==> src/rtl/memory_port_arbiter.sv <==
// Shared image-RAM arbiter for camera, HPS reader, line-buffer loader and convolution write-back.
// Define MEMORY_PORT_ARBITER_RR_EN for round-robin among hps/buf/cnv; default is fixed hps > buf > cnv.
module memory_port_arbiter #(
  parameter int unsigned ADDR_W     = 16,
  parameter int unsigned DATA_W     = 32,
  parameter int unsigned STARVE_MAX = 1023
) (
  input  logic              clk_i,
  input  logic              reset_i,
  input  logic              cam_req_i,
  input  logic              cam_we_i,
  input  logic [ADDR_W-1:0] cam_addr_i,
  input  logic [DATA_W-1:0] cam_wdata_i,
  output logic              cam_gnt_o,
  input  logic              hps_req_i,
  input  logic [ADDR_W-1:0] hps_addr_i,
  output logic              hps_gnt_o,
  output logic              hps_rvalid_o,
  input  logic              buf_req_i,
  input  logic              buf_lock_i,
  input  logic [ADDR_W-1:0] buf_addr_i,
  output logic              buf_gnt_o,
  output logic              buf_rvalid_o,
  input  logic              cnv_req_i,
  input  logic [ADDR_W-1:0] cnv_addr_i,
  input  logic [DATA_W-1:0] cnv_wdata_i,
  output logic              cnv_gnt_o,
  output logic [ADDR_W-1:0] mem_addr_o,
  output logic [DATA_W-1:0] mem_wdata_o,
  output logic              mem_we_o,
  input  logic [DATA_W-1:0] mem_rdata_i,
  output logic [DATA_W-1:0] rdata_o,
  output logic [1:0]        owner_o,
  output logic              starve_o
);

  localparam int unsigned CNT_W = (STARVE_MAX < 1) ? 1 : $clog2(STARVE_MAX + 1);
  localparam logic [CNT_W-1:0] CNT_MAX = CNT_W'(STARVE_MAX);

  typedef enum logic [1:0] {
    ST_IDLE   = 2'd0,
    ST_GRANT  = 2'd1,
    ST_LOCKED = 2'd2
  } state_e;

  state_e            state_q, state_d;
  logic              lock_act;
  logic              cam_gnt;
  logic              any_gnt;
  logic [2:0]        nc_req;    // bit 0 hps, bit 1 buf, bit 2 cnv
  logic [2:0]        nc_gnt;
  logic [2:0]        pri_gnt;
  logic [ADDR_W-1:0] addr_q, addr_d;
  logic [DATA_W-1:0] wdata_q, wdata_d;
  logic [1:0]        owner_q, owner_d;
  logic              hps_rvalid_q, buf_rvalid_q;
  logic [CNT_W-1:0]  wait_q [3];
  logic              starve_c;

  assign nc_req   = {cnv_req_i, buf_req_i, hps_req_i};
  assign lock_act = (state_q == ST_LOCKED) && buf_lock_i;

`ifdef MEMORY_PORT_ARBITER_RR_EN
  logic [1:0] rr_q;

  // Round-robin pick starting at rr_q
  always_comb begin
    pri_gnt = '0;
    case (rr_q)
      2'd1: begin
        if (nc_req[1])      pri_gnt[1] = 1'b1;
        else if (nc_req[2]) pri_gnt[2] = 1'b1;
        else if (nc_req[0]) pri_gnt[0] = 1'b1;
      end
      2'd2: begin
        if (nc_req[2])      pri_gnt[2] = 1'b1;
        else if (nc_req[0]) pri_gnt[0] = 1'b1;
        else if (nc_req[1]) pri_gnt[1] = 1'b1;
      end
      default: begin
        if (nc_req[0])      pri_gnt[0] = 1'b1;
        else if (nc_req[1]) pri_gnt[1] = 1'b1;
        else if (nc_req[2]) pri_gnt[2] = 1'b1;
      end
    endcase
  end

  always_ff @(posedge clk_i) begin
    if (reset_i) begin
      rr_q <= 2'd0;
    end else if (|nc_gnt) begin
      rr_q <= nc_gnt[0] ? 2'd1 : (nc_gnt[1] ? 2'd2 : 2'd0);
    end
  end
`else
  always_comb begin
    pri_gnt = '0;
    if (nc_req[0])      pri_gnt[0] = 1'b1;
    else if (nc_req[1]) pri_gnt[1] = 1'b1;
    else if (nc_req[2]) pri_gnt[2] = 1'b1;
  end
`endif

  // State register
  always_ff @(posedge clk_i) begin
    if (reset_i) state_q <= ST_IDLE;
    else         state_q <= state_d;
  end

  // Next state: a locked buf grant opens a burst that lasts while buf_lock stays high
  always_comb begin
    state_d = ST_IDLE;
    if (nc_gnt[1] && buf_lock_i) state_d = ST_LOCKED;
    else if (lock_act)           state_d = ST_LOCKED;
    else if (any_gnt)            state_d = ST_GRANT;
  end

  // Grant decode: camera always wins, a live burst shuts out hps and cnv
  always_comb begin
    cam_gnt = 1'b0;
    nc_gnt  = '0;
    if (!reset_i) begin
      if (cam_req_i)     cam_gnt = 1'b1;
      else if (lock_act) nc_gnt  = {1'b0, buf_req_i, 1'b0};
      else               nc_gnt  = pri_gnt;
    end
    any_gnt = cam_gnt | (|nc_gnt);
  end

  // RAM command mux; address and owner hold through idle cycles
  always_comb begin
    addr_d   = addr_q;
    wdata_d  = wdata_q;
    mem_we_o = 1'b0;
    owner_d  = owner_q;
    if (cam_gnt) begin
      addr_d   = cam_addr_i;
      wdata_d  = cam_wdata_i;
      mem_we_o = cam_we_i;
      owner_d  = 2'd0;
    end else if (nc_gnt[0]) begin
      addr_d  = hps_addr_i;
      owner_d = 2'd1;
    end else if (nc_gnt[1]) begin
      addr_d  = buf_addr_i;
      owner_d = 2'd2;
    end else if (nc_gnt[2]) begin
      addr_d   = cnv_addr_i;
      wdata_d  = cnv_wdata_i;
      mem_we_o = 1'b1;
      owner_d  = 2'd3;
    end
  end

  always_ff @(posedge clk_i) begin
    if (reset_i) begin
      addr_q       <= '0;
      wdata_q      <= '0;
      owner_q      <= 2'd0;
      hps_rvalid_q <= 1'b0;
      buf_rvalid_q <= 1'b0;
    end else begin
      addr_q       <= addr_d;
      wdata_q      <= wdata_d;
      owner_q      <= owner_d;
      hps_rvalid_q <= nc_gnt[0];
      buf_rvalid_q <= nc_gnt[1];
    end
  end

  // Saturating wait counters for hps, buf, cnv
  always_ff @(posedge clk_i) begin
    for (int i = 0; i < 3; i++) begin
      if (reset_i || !nc_req[i] || nc_gnt[i]) wait_q[i] <= '0;
      else if (wait_q[i] != CNT_MAX)          wait_q[i] <= wait_q[i] + CNT_W'(1);
    end
  end

  always_comb begin
    starve_c = 1'b0;
    for (int i = 0; i < 3; i++) begin
      if (wait_q[i] == CNT_MAX) starve_c = 1'b1;
    end
  end

  assign cam_gnt_o    = cam_gnt;
  assign hps_gnt_o    = nc_gnt[0];
  assign buf_gnt_o    = nc_gnt[1];
  assign cnv_gnt_o    = nc_gnt[2];
  assign mem_addr_o   = addr_d;
  assign mem_wdata_o  = wdata_d;
  assign hps_rvalid_o = hps_rvalid_q & ~reset_i;
  assign buf_rvalid_o = buf_rvalid_q & ~reset_i;
  assign rdata_o      = mem_rdata_i;
  assign owner_o      = reset_i ? 2'd0 : owner_d;
  assign starve_o     = starve_c & ~reset_i;

endmodule

==> config.mk <==
export PLATFORM = ihp-sg13g2
export DESIGN_NAME = memory_port_arbiter
export DESIGN_NICKNAME = d
export VERILOG_FILES = /design/src/rtl/memory_port_arbiter.sv
export SDC_FILE = /design/constraint.sdc
export NUM_CORES = 1
export LEC_CHECK = 0
export BUFFER_PORTS_ARGS = -buffer_cell sg13g2_buf_2
export CORE_MARGIN = 20
export CORE_UTILIZATION = 55
export CTS_CLUSTER_SIZE = 7
export DETAILED_ROUTE_END_ITERATION = 10
export MAX_ROUTING_LAYER = Metal4
export PLACE_DENSITY = 0.95
export SYNTH_ARGS = -nofsm -noshare
export SYNTH_HDL_FRONTEND = slang
export SYNTH_SLANG_ARGS = --single-unit
==> constraint.sdc <==
create_clock -name clk_i -period 2.25 [get_ports clk_i]
set_clock_uncertainty 0.2 [all_clocks]
set_input_delay 0.1125 -clock clk_i [delete_from_list [all_inputs] [get_ports clk_i]]
set_output_delay 0.1125 -clock clk_i [all_outputs]
set_load 0.01 [all_outputs]
==> ihp-sg13g2_excerpts/config.mk <==
# From ihp-sg13g2/config.mk (excerpt)
# The design's config.mk overrides what is set with ?=.
export DONT_USE_CELLS += \
sg13g2_lgcp_1 \
sg13g2_sighold \
sg13g2_slgcp_1 \
sg13g2_dfrbp_2
export IO_PLACER_V ?= Metal2
export IO_PLACER_H ?= Metal3
export MIN_ROUTING_LAYER    ?= Metal2
export MAX_ROUTING_LAYER    ?= Metal5
==> ihp-sg13g2_excerpts/tech.lef <==
# From ihp-sg13g2/lef/sg13g2_tech.lef (excerpt)
LAYER Metal1
  TYPE ROUTING ;
  DIRECTION HORIZONTAL ;
  PITCH 0.42 ;
  WIDTH 0.16 ;
END Metal1
LAYER Metal2
  TYPE ROUTING ;
  DIRECTION VERTICAL ;
  PITCH 0.48 ;
  WIDTH 0.20 ;
END Metal2
LAYER Metal3
  TYPE ROUTING ;
  DIRECTION HORIZONTAL ;
  PITCH 0.42 ;
  WIDTH 0.20 ;
END Metal3
LAYER Metal4
  TYPE ROUTING ;
  DIRECTION VERTICAL ;
  PITCH 0.48 ;
  WIDTH 0.20 ;
END Metal4
LAYER Metal5
  TYPE ROUTING ;
  DIRECTION HORIZONTAL ;
  PITCH 0.42 ;
  WIDTH 0.20 ;
END Metal5
# From ihp-sg13g2/lef/sg13g2_stdcell.lef (excerpt)
SITE CoreSite
  CLASS CORE ;
  SIZE 0.48 BY 3.78 ;
END CoreSite
==> ihp-sg13g2_excerpts/setRC.tcl <==
# From ihp-sg13g2/setRC.tcl (excerpt)
# Resistance in kohm and capacitance in pF, per um of wire. Final timing uses extracted values instead.
set_layer_rc -layer Metal2 -resistance 2.53519E-03 -capacitance 1.69121E-04
set_layer_rc -layer Metal3 -resistance 1.54329E-03 -capacitance 1.82832E-04
set_layer_rc -layer Metal4 -resistance 6.31424E-04 -capacitance 1.66454E-04
set_layer_rc -layer Metal5 -resistance 6.84051E-04 -capacitance 8.57431E-05
set_wire_rc -signal -resistance 2.07259E-03 -capacitance 1.73072E-04
set_wire_rc -clock -resistance 2.48603E-03 -capacitance 1.44812E-04
==> ihp-sg13g2_excerpts/cells.lib <==
/* Excerpt of the cell library that the flow read, with its values unchanged. It holds, for a
   selection of cell families, the type with the most total area after synthesis of run 1. It also
   covers part of the worst setup path after synthesis of run 1. Delay tables are given for some
   arcs of that path. Further tables are examples, with their first few index points only.
   Everything else is left out. */
/* ihp-sg13g2/lib/sg13g2_stdcell_typ_1p20V_25C.lib */
library (sg13g2_stdcell_typ_1p20V_25C) {
  delay_model : table_lookup;
  capacitive_load_unit (1,pf);
  leakage_power_unit : "1pW";
  time_unit : "1ns";
  voltage_unit : "1V";
  nom_temperature : 25;
  nom_voltage : 1.2;
  operating_conditions (sg13g2_stdcell_typ_1p20V_25C) {
    process : 1;
    temperature : 25;
    voltage : 1.2;
  }
  power_lut_template (POWER_7x7ds1) {
    variable_1 : input_transition_time;
    variable_2 : total_output_net_capacitance;
  }
  lu_table_template (TIMING_DELAY_7x7ds1) {
    variable_1 : input_net_transition;
    variable_2 : total_output_net_capacitance;
  }
  power_lut_template (passive_POWER_7x1ds1) {
    variable_1 : input_transition_time;
  }
  cell (sg13g2_buf_4) {
    area : 14.5152;
    pin (X) {
      direction : "output";
      function : "A";
      max_capacitance : 1.2;
      timing () {
        related_pin : "A";
        timing_sense : positive_unate;
        timing_type : combinational;
        cell_rise (TIMING_DELAY_7x7ds1) {
          index_1 ("0.0186, 0.0966, 0.174, 0.3294, 0.6408, 1.263, 2.5074");
          index_2 ("0.001, 0.0936, 0.156, 0.2592, 0.432, 0.72, 1.2");
          values ( \
            "0.0708627, 0.146472, 0.190494, 0.262318, 0.382614, 0.582578, 0.915767", \
            "0.112562, 0.189354, 0.233147, 0.305124, 0.425221, 0.625319, 0.958699", \
            "0.142069, 0.221334, 0.264958, 0.336668, 0.456993, 0.657009, 0.989728", \
            "0.186016, 0.270647, 0.313167, 0.384914, 0.504516, 0.704125, 1.03711", \
            "0.250398, 0.343617, 0.387176, 0.458528, 0.576566, 0.774763, 1.10751", \
            "0.343592, 0.452729, 0.497676, 0.567669, 0.685707, 0.882699, 1.21466", \
            "0.476174, 0.609273, 0.659483, 0.731131, 0.84833, 1.04444, 1.3752" \
          );
        }
      }
    }
    pin (A) {
      direction : "input";
      capacitance : 0.00370215;
    }
  }
  cell (sg13g2_dfrbpq_1) {
    area : 48.9888;
    cell_leakage_power : 510.516;
    pin (Q) {
      direction : "output";
      function : "IQ";
      max_capacitance : 0.3;
    }
    pin (CLK) {
      direction : "input";
      capacitance : 0.00276968;
      internal_power () {
        rise_power (passive_POWER_7x1ds1) {
          index_1 ("0.0186, 0.0966, 0.174");
          values ( \
            "0.0110468, 0.0106605, 0.0106869" \
          );
        }
      }
    }
    pin (D) {
      direction : "input";
      capacitance : 0.00141962;
    }
    pin (RESET_B) {
      direction : "input";
      capacitance : 0.00508666;
    }
    ff (IQ,IQN) {
      clear : "RESET_B'";
      clocked_on : "CLK";
      next_state : "D";
    }
  }
  cell (sg13g2_mux2_1) {
    area : 18.144;
    cell_leakage_power : 246.339;
    pin (X) {
      direction : "output";
      function : "(!S*A0)+(S*A1)";
      max_capacitance : 0.3;
      internal_power () {
        related_pin : "S";
        rise_power (POWER_7x7ds1) {
          index_1 ("0.0186, 0.0966");
          index_2 ("0.001, 0.0234");
          values ( \
            "0.00907677, 0.00945737", \
            "0.00898543, 0.00934673" \
          );
        }
      }
    }
    pin (A0) {
      direction : "input";
      capacitance : 0.00278055;
    }
    pin (A1) {
      direction : "input";
      capacitance : 0.00288461;
    }
    pin (S) {
      direction : "input";
      capacitance : 0.00505031;
    }
  }
  cell (sg13g2_nand2b_1) {
    area : 9.072;
    cell_leakage_power : 128.618;
    pin (Y) {
      direction : "output";
      function : "!(!A_N*B)";
      max_capacitance : 0.3;
    }
    pin (A_N) {
      direction : "input";
      capacitance : 0.00224218;
    }
    pin (B) {
      direction : "input";
      capacitance : 0.00302537;
    }
  }
  cell (sg13g2_nand3b_1) {
    area : 12.7008;
    pin (Y) {
      direction : "output";
      function : "!(!A_N*B*C)";
      max_capacitance : 0.3;
      timing () {
        related_pin : "A_N";
        timing_sense : positive_unate;
        timing_type : combinational;
        cell_rise (TIMING_DELAY_7x7ds1) {
          index_1 ("0.0186, 0.0966, 0.174, 0.3294, 0.6408, 1.263, 2.5074");
          index_2 ("0.001, 0.0234, 0.039, 0.0648, 0.108, 0.18, 0.3");
          values ( \
            "0.0549079, 0.1195, 0.162832, 0.234508, 0.354152, 0.553448, 0.885461", \
            "0.088347, 0.153572, 0.19705, 0.268636, 0.388261, 0.587871, 0.919588", \
            "0.109583, 0.17525, 0.218786, 0.290191, 0.409819, 0.609231, 0.94149", \
            "0.139806, 0.207043, 0.25019, 0.321721, 0.441278, 0.640783, 0.972894", \
            "0.180736, 0.252942, 0.295869, 0.367354, 0.48638, 0.685741, 1.01781", \
            "0.236668, 0.320865, 0.363197, 0.434253, 0.55363, 0.751948, 1.08296", \
            "0.308638, 0.411987, 0.459141, 0.530151, 0.649159, 0.848522, 1.18019" \
          );
        }
      }
    }
    pin (A_N) {
      direction : "input";
      capacitance : 0.00222256;
    }
    pin (B) {
      direction : "input";
      capacitance : 0.00297309;
    }
    pin (C) {
      direction : "input";
      capacitance : 0.00298984;
    }
  }
  cell (sg13g2_o21ai_1) {
    area : 9.072;
    cell_leakage_power : 126.64;
    pin (Y) {
      direction : "output";
      function : "!((A1+A2)*B1)";
      max_capacitance : 0.3;
    }
    pin (A1) {
      direction : "input";
      capacitance : 0.00337155;
    }
    pin (A2) {
      direction : "input";
      capacitance : 0.0033406;
    }
    pin (B1) {
      direction : "input";
      capacitance : 0.00320963;
    }
  }
}
; After elaboration in Yosys (flattened, before gate mapping)
; Memories as Yosys holds them, arrays and structs flattened.
; Index checks and enable logic that the tools add are counted.
; W data, S select, Z words.
[op_classes]
reduce_logical = 13
add_sub_neg = 3
eq_ne = 7
mux = 51
bitwise = 8
[ops]
columns = cell, n
row1 = $mux W32, 4
row2 = $mux W16, 4
row3 = $add A10 B1 Y10 const B, 3
row4 = $eq A10 B10 Y1 const B, 3
row5 = $mux W10, 3
row6 = $ne A10 B10 Y1 const B, 3
row7 = $mux W1, 29
row8 = $mux W2, 8
row9 = $mux W3, 3
row10 = $logic_or A1 B1 Y1, 6
row11 = $reduce_or A3 Y1, 2
row12 = $or A1 B1 Y1, 4
row13 = $and A1 B1 Y1, 3
row14 = $logic_not A1 Y1, 3
row15 = $eq A2 B2 Y1 const B, 1
row16 = $logic_and A1 B1 Y1, 2
row17 = $not A1 Y1, 1
[word_totals]
ram_bits = 30
input_bits = 168
regBits = 54
mem_count = 1
word_cells = 90
[memory_table]
columns = memory, depth, width, rd, rd_clocked_by_memory_dff, write_ports, line_no
row1 = wait_q, 3, 10, 3, 0, 3, 57  ; logic [CNT_W-1:0] wait_q [3];

; Longest topological paths before layout
; Gate-level depths: netlist of run 1.
[depth]
ltp_word = 11
ltp_mapped = 9

; Worst setup path after synthesis of run 1
; Ideal clock, no wire load.
[synth_path]
kind = reg2out
startpoint = register state_q[0]
endpoint = output port mem_wdata_o[23]
slack_ns = 0.859
n_path_buf = 4
t_arrival_ns = 1.078
stages_incl_launch_ff = 10
path_cell_list = dfrbpq_1 > nand3b_1 > buf_4 > nand3_1 > buf_8 > nor2_2 > buf_8 > buf_8 > mux2_1 > mux2_1
[synth_via]
elab_chain_cells = 9
[synth_lines]
columns = element, line_no
row1 = "start, declared", 46  ; state_e state_q, state_d;
row2 = "start signal, assigned", 107  ; else state_q <= state_d;
row3 = $eq A2 B2 Y1, 61  ; assign lock_act = (state_q == ST_LOCKED) && buf_lock_i;
row4 = $logic_and A1 B1 Y1, 61
row5 = $mux W3, 124  ; else if (lock_act) nc_gnt = {1'b0, buf_req_i, 1'b0};
row6 = $mux W3, 123  ; if (cam_req_i) cam_gnt = 1'b1;
row7 = $mux W3, 122  ; if (!reset_i) begin
row8 = net cnv_gnt_o, 27  ; output logic cnv_gnt_o,
row9 = $mux W32, 147  ; end else if (nc_gnt[2]) begin
row10 = $mux W32, 144  ; end else if (nc_gnt[1]) begin
row11 = $mux W32, 141  ; end else if (nc_gnt[0]) begin
row12 = $mux W32, 136  ; if (cam_gnt) begin
row13 = "end, declared", 29  ; output logic [DATA_W-1:0] mem_wdata_o,
; The timed path passes the listed nets, and every way through them passes these cells.

; Final worst setup path of run 1
[layout_path]
startpoint = register state_q[1]
endpoint = register wdata_q[5]
[layout_via]
elab_chain_cells = 9
[layout_lines]
columns = element, line_no
row1 = $eq A2 B2 Y1 (*), 61
row2 = $logic_and A1 B1 Y1 (*), 61
row3 = $mux W3 (*), 124
row4 = $mux W3 (*), 123
row5 = $mux W3 (*), 122
row6 = $mux W32, 147
row7 = $mux W32, 144
row8 = $mux W32 (*), 141
row9 = $mux W32 (*), 136
row10 = "end signal, assigned", 164  ; wdata_q <= wdata_d;
row11 = "end, declared", 54  ; logic [DATA_W-1:0] wdata_q, wdata_d;
; Mark *: on every way between the ends. The rest lies on a longest branch, timed or not.
; A chain may end at the register's enable or synchronous reset.

; Cells and area after synthesis of run 1, for the excerpt's cell types
[synth_cells_by_type]
columns = cell_type, n, area_um2
row1 = dfrbpq_1, 84, 4115.1
row2 = mux2_1, 112, 2032.1
row3 = nand2b_1, 53, 480.8
row4 = o21ai_1, 53, 480.8
row5 = buf_4, 9, 130.6
row6 = nand3b_1, 6, 76.2
row7 = other types (26), 398, 3809.1
row8 = all cells, 715, 11124.8

; Worst setup path after synthesis of run 1, arc by arc
; Ideal clock, no wire load.
[synth_launch]
kind = reg2out
launch_clk_at_ns = 0.0000
[synth_path_arcs]
columns = cell_type, arc, edges, input_slew_ns, output_load_pF, arc_delay_ns
row1 = dfrbpq_1, CLK -> Q, rise -> rise, 0.0000, 0.0045, 0.1576
row2 = nand3b_1, A_N -> Y, rise -> rise, 0.0307, 0.0039, 0.0684
row3 = buf_4, A -> X, rise -> rise, 0.0384, 0.0228, 0.0993
row4 = nand3_1, B -> Y, rise -> fall, 0.0405, 0.0084, 0.1062
row5 = buf_8, A -> X, fall -> fall, 0.0944, 0.0379, 0.1124
row6 = nor2_2, B -> Y, fall -> rise, 0.0320, 0.0087, 0.0589
row7 = buf_8, A -> X, rise -> rise, 0.0558, 0.0638, 0.0987
row8 = buf_8, A -> X, rise -> rise, 0.0460, 0.0535, 0.0898
row9 = mux2_1, S -> X, rise -> fall, 0.0408, 0.0028, 0.1535
row10 = mux2_1, A1 -> X, fall -> fall, 0.0348, 0.0100, 0.1337
[synth_capture]
t_arrival_ns = 1.0785
required_ns = 1.9375
slack_ns = 0.8590

==> impl_summary.log, run 1 <==
INFO  metric detailedRoute.firstIterationViolations = 747
INFO  metric p_per_area = 290 nW/µm²
INFO  metric max_freq = 452 MHz
INFO  metric number_of_antenna_violations_at_the_first_check_in_global_routing = 0
INFO  metric route.vias.total = 7,175
INFO  metric regToRegSetupSlack = 40 ps
INFO  metric cts_buffers = 17
INFO  metric core_region_area = 19,300 µm²
INFO  metric rsz0062_at_grt = no
INFO  metric numClockSinks = 84
INFO  metric post_drt_wl_per_cell = 32.0 µm
INFO  metric crit_path_start = state_q[1]$_SDFF_PP0_
INFO  metric nNetsFinal = 1,257
INFO  metric drv_cap = 0
INFO  metric status = finished, violations left
INFO  metric mean_number_of_vias_per_cell = 6.53
INFO  metric place.detailed.hpwl = 21,100 µm
INFO  metric htreeDepth = 4
INFO  metric detail_route.drc_violations = 0
INFO  metric worstSkewPairLatency = 300 ps
INFO  metric postRouteAntennaNets = 0
INFO  metric min_path_type = input port to primary output
INFO  metric cts_root_buffer = sg13g2_buf_8
INFO  metric number_of_storage_elements_in_the_synthesis_netlist = 84
INFO  metric detailed_place.area = 13,100 µm²
INFO  metric grt_use_total = 0.194
INFO  metric worst_slew_margin_rel = 0.821
INFO  metric finalPower = 4.51 mW
INFO  metric gpl.final_weighted_congestion = 0.769
INFO  metric worstSetupStartpointType = flop
INFO  metric die-width = 182 µm
INFO  metric synth_area = 11,100 µm²
INFO  metric num-fill-cells = 641
INFO  metric netlist-cell-type-count = 32
INFO  metric regArea = 4120 µm²
INFO  metric drv_fanout = 1
INFO  metric worstSetupEndpointType = flop
INFO  metric postLayoutCoreUtil = 0.805
INFO  metric critical_path.reg2reg.startpoint = state_q[1]$_SDFF_PP0_
INFO  metric p_leak = 397 nW
INFO  metric antenna_cells = 0
INFO  metric layout-area-overhead-vs-synth = 39.5%
INFO  metric syn_inst = 715
INFO  metric first_global_vias = 7,026
INFO  metric area_taken_by_multi_input_logic_gates = 5930 µm²
INFO  metric metal4WireLength = 4700 µm
INFO  metric synth_area_per_cell = 15.6 µm²
INFO  metric count_of_boundary_i_o_pins = 258
INFO  metric global_route_wire_length_before_repair = 52,400 µm
INFO  metric number_of_detailed_route_iterations_in_the_first_pass = 7
INFO  metric worstPathRequired = 2230 ps
INFO  metric nWellTaps = 0
INFO  metric numPortBuffers = 193
INFO  metric finalSetupViolCount = 0
INFO  metric pin_count_of_the_biggest_net_entering_global_routing = 17
INFO  metric cts.reportedPaths.clkPinSlew = 30 ps
INFO  metric final_max_slew_viols = 0
INFO  metric wl_metal2 = 17,600 µm
INFO  metric timing.final.crit_period = 2210 ps
INFO  metric reg2regPathDepth = 9
INFO  metric die_height = 182 µm
INFO  metric num_rows = 36
INFO  metric die_area = 33,200 µm²
INFO  metric cts_tree = built
INFO  metric ys.warnings.count = 1
INFO  metric final_min_period_over_clock_period = 0.983
INFO  metric timing.critical_path.to = wdata_q[5]$_SDFF_PP0_
INFO  metric worst-slew-pin-transition = 450 ps
INFO  metric dp_cells = 969
INFO  metric yosysSeqAreaShare = 0.370
INFO  metric regToRegEndpoint = wdata_q[5]$_SDFF_PP0_
INFO  metric violations = max-fanout violations
INFO  metric initial_core_util = 0.577
INFO  metric final_area = 15,500 µm²
INFO  metric final_hold_violating_endpoints = 0
INFO  metric drive_above_1_share = 0.212
INFO  metric instances_no_fill = 1,099
INFO  metric cts-root-to-sink-buffers = 2
INFO  metric setup_tns = 0 ps
INFO  metric data_arrival_at_the_endpoint_of_the_critical_path = 2190 ps
INFO  metric globalRoute.totalOverflow = 0
INFO  metric ys.flop_type = sg13g2_dfrbpq_1
INFO  metric power.ir.vdd_worst = 9340 µV
INFO  metric timing_worst_setup_path_type = flop to flop
INFO  metric timing.critical_path.fanout_max = 8
INFO  metric finalWirelength = 35,100 µm
INFO  metric metal3_length = 12,800 µm
==> worst min path at each step <==
stage                    start                    end  slack, ps  depth (start not counted)
2_1_floorplan       buf_lock_i  state_q[1]$_SDFF_PP0_         -2                          2
3_3_place_gp   mem_rdata_i[12]            rdata_o[12]         30                          0
3_5_place_dp   mem_rdata_i[12]            rdata_o[12]         30                          0
4_1_cts        mem_rdata_i[12]            rdata_o[12]         30                          0
5_1_grt        mem_rdata_i[25]            rdata_o[25]         30                          0
6_report       mem_rdata_i[12]            rdata_o[12]         30                          0
==> flip-flops by register name, indices dropped and copies added (netlist names) <==
| register | flops |
|---|---|
| state_q | 2 |
| addr_q | 16 |
| buf_rvalid_q | 1 |
| hps_rvalid_q | 1 |
| wait_q | 30 |
| owner_q | 2 |
| wdata_q | 32 |
==> power breakdown <==
group,internal [mW],switching [mW]
Sequential,2.10,0.0322
Combinational,0.421,0.346
Clock,1.08,0.528
Total,3.60,0.906
==> worst max-delay path: stages (launching register included) <==
cell and delay, ps:
sg13g2_dfrbpq_1 200, sg13g2_nand3b_1 180, sg13g2_nand3_1 180, sg13g2_buf_1 210
sg13g2_buf_2 200, sg13g2_buf_2 190, sg13g2_mux2_1 190, sg13g2_o21ai_1 100
sg13g2_dlygate4sd3_1 410, sg13g2_nor2_1 30
==> cell usage after synthesis (2+ instances only) <==
library cell / count / area (µm²)
sg13g2_nand4_1: 2 / 21.8
sg13g2_o21ai_1: 53 / 481
sg13g2_or2_1: 2 / 18.1
sg13g2_buf_16: 2 / 90.7
sg13g2_buf_4: 9 / 131
sg13g2_xor2_1: 5 / 72.6
sg13g2_a21o_1: 22 / 279
sg13g2_nand2_1: 28 / 203
sg13g2_inv_1: 20 / 109
sg13g2_a21oi_1: 51 / 463
sg13g2_xnor2_1: 7 / 102
sg13g2_and4_1: 6 / 87.1
sg13g2_a221oi_1: 18 / 261
sg13g2_buf_2: 14 / 127
sg13g2_nand3b_1: 6 / 76.2
sg13g2_dfrbpq_1: 84 / 4120
sg13g2_nor2_1: 61 / 443
sg13g2_a22oi_1: 30 / 325
sg13g2_nor3_1: 6 / 54.4
sg13g2_a21oi_2: 9 / 131
sg13g2_buf_8: 6 / 142
sg13g2_buf_1: 65 / 472
sg13g2_nor2b_1: 22 / 200
sg13g2_nand3_1: 11 / 99.8
sg13g2_nand2b_1: 53 / 481
sg13g2_mux2_1: 112 / 2030
sg13g2_and2_1: 6 / 54.4
==> final cells by class <==
| cell class | instances | share of cell area |
|---|---|---|
| clock inverters | 12 | 0.00421 |
| repair buffers | 368 | 0.254 |
| multi-input cells | 514 | 0.382 |
| clock buffers | 17 | 0.0483 |
| inverters | 20 | 0.00701 |
| flip-flops and latches | 84 | 0.265 |
| tie cells | 84 | 0.0393 |
==> repair_timing <==
action                                 in CTS  in global routing
setup buffers                               0                  2
gates resized for setup                     0                 10
setup endpoints to repair                   0                 41
endpoints found under the hold margin      53                  0
hold buffers                               99                  0
==> logic make-up (layout without fill, tap and decap cells) <==
family	Yosys count	count (layout)	share of synthesized area
AND/OR/NAND/NOR	207	207	0.160
AO/OA/AOI/OAI	183	183	0.174
buffers and inverters	116	417	0.0962
multiplexers	112	112	0.183
flip-flops	84	84	0.370
XOR/XNOR	12	12	0.0157
other	1	84	0.000652
==> metal layers <==
metal	up-vias	global-route usage	share of wire
Metal5	-	-	0
Metal4	0	0.0315	0.13
Metal1	3204	-	-
Metal2	3380	0.381	0.50
Metal3	591	0.176	0.36
==> cell usage in the layout (no fill, tap or decap), types with 2 or more instances in the layout <==
| cell | instances |
|---|---|
| sg13g2_a21o_1 | 22 |
| sg13g2_a21oi_1 | 51 |
| sg13g2_a21oi_2 | 9 |
| sg13g2_a221oi_1 | 18 |
| sg13g2_a22oi_1 | 30 |
| sg13g2_and2_1 | 6 |
| sg13g2_and4_1 | 6 |
| sg13g2_buf_1 | 65 |
| sg13g2_buf_16 | 16 |
| sg13g2_buf_2 | 204 |
| sg13g2_dfrbpq_1 | 84 |
| sg13g2_dlygate4sd3_1 | 99 |
| sg13g2_inv_1 | 32 |
| sg13g2_mux2_1 | 112 |
| sg13g2_nand2_1 | 28 |
| sg13g2_nand2b_1 | 53 |
| sg13g2_nand3_1 | 11 |
| sg13g2_nand3b_1 | 6 |
| sg13g2_nand4_1 | 2 |
| sg13g2_nor2_1 | 61 |
| sg13g2_nor2b_1 | 22 |
| sg13g2_nor3_1 | 6 |
| sg13g2_o21ai_1 | 53 |
| sg13g2_or2_1 | 2 |
| sg13g2_tiehi | 84 |
| sg13g2_xnor2_1 | 7 |
| sg13g2_xor2_1 | 5 |
==> metrics by stage <==
stage | worst slack [ps] | hold slack, ps
floorplan | 859 | -1.97
global placement | 493 | 25.0
detailed placement | 389 | 25.0
CTS | 55.5 | 25.0
global route | 2.75 | 25.1
finish | 37.5 | 25.0
No activity file was read; power rests on OpenSTA's default activity.
==> run 2: changes to the inputs <==
==> constraint.sdc (replaced) <==
create_clock -name clk_i -period 2.25 [get_ports clk_i]
set_clock_uncertainty 0.2 [all_clocks]
set_input_delay 0.1125 -clock clk_i [delete_from_list [all_inputs] [get_ports clk_i]]
set_output_delay 0.1125 -clock clk_i [all_outputs]
set_load 0.02 [all_outputs]
==> impl_summary.log, run 2 (synthesis gave the netlist of run 1 again) <==
INFO  metric critical_path.reg2reg.startpoint = state_q[0]$_SDFF_PP0_
INFO  metric drive_above_1_share = 0.210 (-0.00239)
INFO  metric pwr-share-clk = 0.353 (-0.004)
INFO  metric worstSetupStartpointType = flop
INFO  metric numClockSinks = 84 (unchanged)
INFO  metric route.vias.total = 7,154 (-0.29%)
INFO  metric grt_use_total = 0.191 (-0.00335)
INFO  metric timing.critical_path.fanout_max = 8 (unchanged)
INFO  metric mean_number_of_vias_per_cell = 6.49 (-0.56%)
INFO  metric pre_cts_ws = 428 ps (+39.3 ps)
INFO  metric rsz0062_at_grt = no
INFO  metric violations = max-fanout violations
INFO  metric power.ir.vdd_worst = 5040 µV (-46%)
INFO  metric metal4WireLength = 4530 µm (-3.8%)
INFO  metric intPower = 3.60 mW (about the same)
INFO  metric status = finished, violations left
INFO  metric regToRegSetupSlack = 110 ps (+70 ps)
INFO  metric metal3_length = 13,100 µm (+2.0%)
INFO  metric finalWirelength = 35,100 µm (-0.19%)
INFO  metric min_path_type = input port to primary output
INFO  metric cp_slowest_stage_delay = 200 ps (-210 ps)
INFO  metric number_of_detailed_route_iterations_in_the_first_pass = 5 (-2)
INFO  metric layout.cells.most_common = sg13g2_buf_2
INFO  metric number_of_antenna_violations_at_the_first_check_in_global_routing = 0 (unchanged)
INFO  metric post_drt_wl_per_cell = 31.8 µm (-0.46%)
INFO  metric worst-slew-pin-transition = 414 ps (-35.7 ps)
INFO  metric count_of_boundary_i_o_pins = 258 (unchanged)
INFO  metric setup_tns = 0 ps (unchanged)
INFO  metric finalPower = 4.54 mW (+0.62%)
INFO  metric reg2regPathDepth = 9 (unchanged)
INFO  metric timing_worst_setup_path_type = flop to primary output
INFO  metric max_freq = 463 MHz (+2.4%)
INFO  metric core_region_area = 19,300 µm² (unchanged)
INFO  metric final_hold_violating_endpoints = 0 (unchanged)
INFO  metric largest_registers = wdata_q x32, wait_q x30, addr_q x16
INFO  metric final_min_period_over_clock_period = 0.960 (-0.0235)
INFO  metric globalRoute.totalOverflow = 0 (unchanged)
INFO  metric worstSkewPairLatency = 290 ps (about the same)
INFO  metric finalSetupViolCount = 0 (unchanged)
INFO  metric cts.reportedPaths.clkPinSlew = 30 ps (about the same)
INFO  metric power.net_switching = 934 µW (+3.1%)
INFO  metric drv_fanout = 1 (unchanged)
INFO  metric global_route_wire_length_before_repair = 51,700 µm (-1.4%)
INFO  metric cts-root-to-sink-buffers = 2 (unchanged)
INFO  metric nWellTaps = 0 (unchanged)
INFO  metric final_cell_mix = sg13g2_buf_2, sg13g2_mux2_1, sg13g2_dlygate4sd3_1, sg13g2_dfrbpq_1, sg13g2_tiehi
INFO  metric nNetsFinal = 1,260 (+0.24%)
INFO  metric postLayoutCoreUtil = 0.806 (about the same)
INFO  metric num-fill-cells = 680 (+6.1%)
INFO  metric cts_tree = built
INFO  metric p_per_area = 292 nW/µm² (+0.54%)
INFO  metric gpl.final_weighted_congestion = 0.772 (+0.38%)
INFO  metric numPortBuffers = 193 (unchanged)
INFO  metric die_area = 33,200 µm² (unchanged)
INFO  metric final_max_slew_viols = 0 (unchanged)
INFO  metric combinational_group_share_of_total_power = 0.176 (+0.006)
INFO  metric htreeDepth = 4 (unchanged)
INFO  metric detail_route.drc_violations = 0 (unchanged)
INFO  metric wl_metal2 = 17,500 µm (-0.83%)
INFO  metric worst_path_max_delay_cell = sg13g2_o21ai_1
INFO  metric timing.final.crit_period = 2160 ps (-52.9 ps)
INFO  metric worst_hold_path.endpoint = rdata_o[12]
INFO  metric worstSetupEndpointType = primary output
INFO  metric worstPathRequired = 1940 ps (-290 ps)
INFO  metric hold_path_startpoint = mem_rdata_i[12]
INFO  metric die-width = 182 µm (unchanged)
INFO  metric regToRegEndpoint = wdata_q[0]$_SDFF_PP0_
INFO  metric pin_count_of_the_biggest_net_entering_global_routing = 17 (unchanged)
INFO  metric worst_slew_margin_rel = 0.835 (+0.0142)
INFO  metric first_global_vias = 6,877 (-2.1%)
INFO  metric timing.critical_path.cells = nand3b_1 -> buf_1 -> buf_1 -> and2_1 -> buf_2 -> o21ai_1 -> a22oi_1 -> a21o_1 -> buf_2
INFO  metric setup_slack = 90.4 ps (+52.9 ps)
INFO  metric registers.top_by_ff_count = wdata_q
INFO  metric place.detailed.hpwl = 21,400 µm (+1.2%)
INFO  metric postRouteAntennaNets = 0 (unchanged)
INFO  metric flip_flop_count_of_the_largest_register_after_layout = 32 (unchanged)
INFO  metric detailedRoute.firstIterationViolations = 657 (-12%)
INFO  metric cts_root_buffer = sg13g2_buf_8
INFO  metric dp_cells = 972 (+0.31%)
INFO  metric layout-area-overhead-vs-synth = 39.6% (about the same)
INFO  metric cts_buffers = 17 (unchanged)
INFO  metric die_height = 182 µm (unchanged)
INFO  metric antenna_cells = 0 (unchanged)
INFO  metric netSwitchingFraction = 0.206 (+0.00501)
INFO  metric p_leak = 383 nW (-3.7%)
INFO  metric initial_core_util = 0.577 (unchanged)
INFO  metric data_arrival_at_the_endpoint_of_the_critical_path = 1850 ps (-340 ps)
INFO  metric whs_path_depth = 0 (unchanged)
INFO  metric instances_no_fill = 1,102 (+0.27%)
INFO  metric drv_cap = 0 (unchanged)
INFO  metric p_seq_frac = 0.470 (-0.003)
INFO  metric num_rows = 36 (unchanged)
-- run 2: per-stage QoR --
| stage | hold WS [ps] | cell area, µm² |
|---|---|---|
| after global placement | 25.1 | 13100 |
| after floorplan | -1.97 | 11700 |
| after CTS | 23.9 | 15500 |
| after global routing | 25.1 | 15500 |
| final | 25.0 | 15500 |
| after detailed placement | 25.1 | 13100 |
-- run 2: worst max-delay path by stage --
stage | slack, ps | start | endpoint | depth (start not counted)
2_1_floorplan | 820 | state_q[0]$_SDFF_PP0_ | mem_wdata_o[23] | 9
3_3_place_gp | 490 | buf_lock_i | mem_addr_o[12] | 10
3_5_place_dp | 430 | buf_lock_i | mem_addr_o[13] | 10
4_1_cts | 60 | state_q[1]$_SDFF_PP0_ | wdata_q[26]$_SDFF_PP0_ | 9
5_1_grt | 20 | state_q[0]$_SDFF_PP0_ | mem_addr_o[13] | 9
6_report | 90 | state_q[0]$_SDFF_PP0_ | mem_addr_o[13] | 9
-- run 2: power by group through the flow --
| stage | logic, mW | registers [mW] | clock network [mW] |
|---|---|---|---|
| 2_1_floorplan | 0.418 | 2.14 | 0 |
| 3_3_place_gp | 0.588 | 2.14 | 0 |
| 3_5_place_dp | 0.602 | 2.14 | 0 |
| 4_1_cts | 0.748 | 2.13 | 1.59 |
| 5_1_grt | 0.847 | 2.14 | 1.66 |
| 6_report | 0.800 | 2.13 | 1.60 |
-- run 2: repair_timing --
item | 4_1_cts | 5_1_grt
hold endpoints to repair | 53 | 0
setup buffers | 0 | 3
hold buffers | 98 | 0
resized for setup | 0 | 9
setup endpoints to repair | 0 | 31
-- run 2: area by class of cell --
class,count,area [µm²],share of cell area
Sequential cell,84,4120,0.265
Clock inverter,12,65.3,0.00421
Multi-Input combinational cell,514,5940,0.382
Timing Repair Buffer,371,3950,0.254
Inverter,20,109,0.00701
Tie cell,84,610,0.0392
Clock buffer,17,749,0.0482
-- run 2: metal layers --
layer | GRT usage | part of all wire
Metal2 | 0.372 | 0.50
Metal3 | 0.176 | 0.37
Metal4 | 0.0291 | 0.13
Metal5 | - | 0
-- run 2: worst max-delay path: cells and delay by family (launching register included) --
kind	cells	cell delay (ps)
AO/OA/AOI/OAI	3	460
buffers and inverters	4	590
flip-flops	1	190
AND/OR/NAND/NOR	2	330
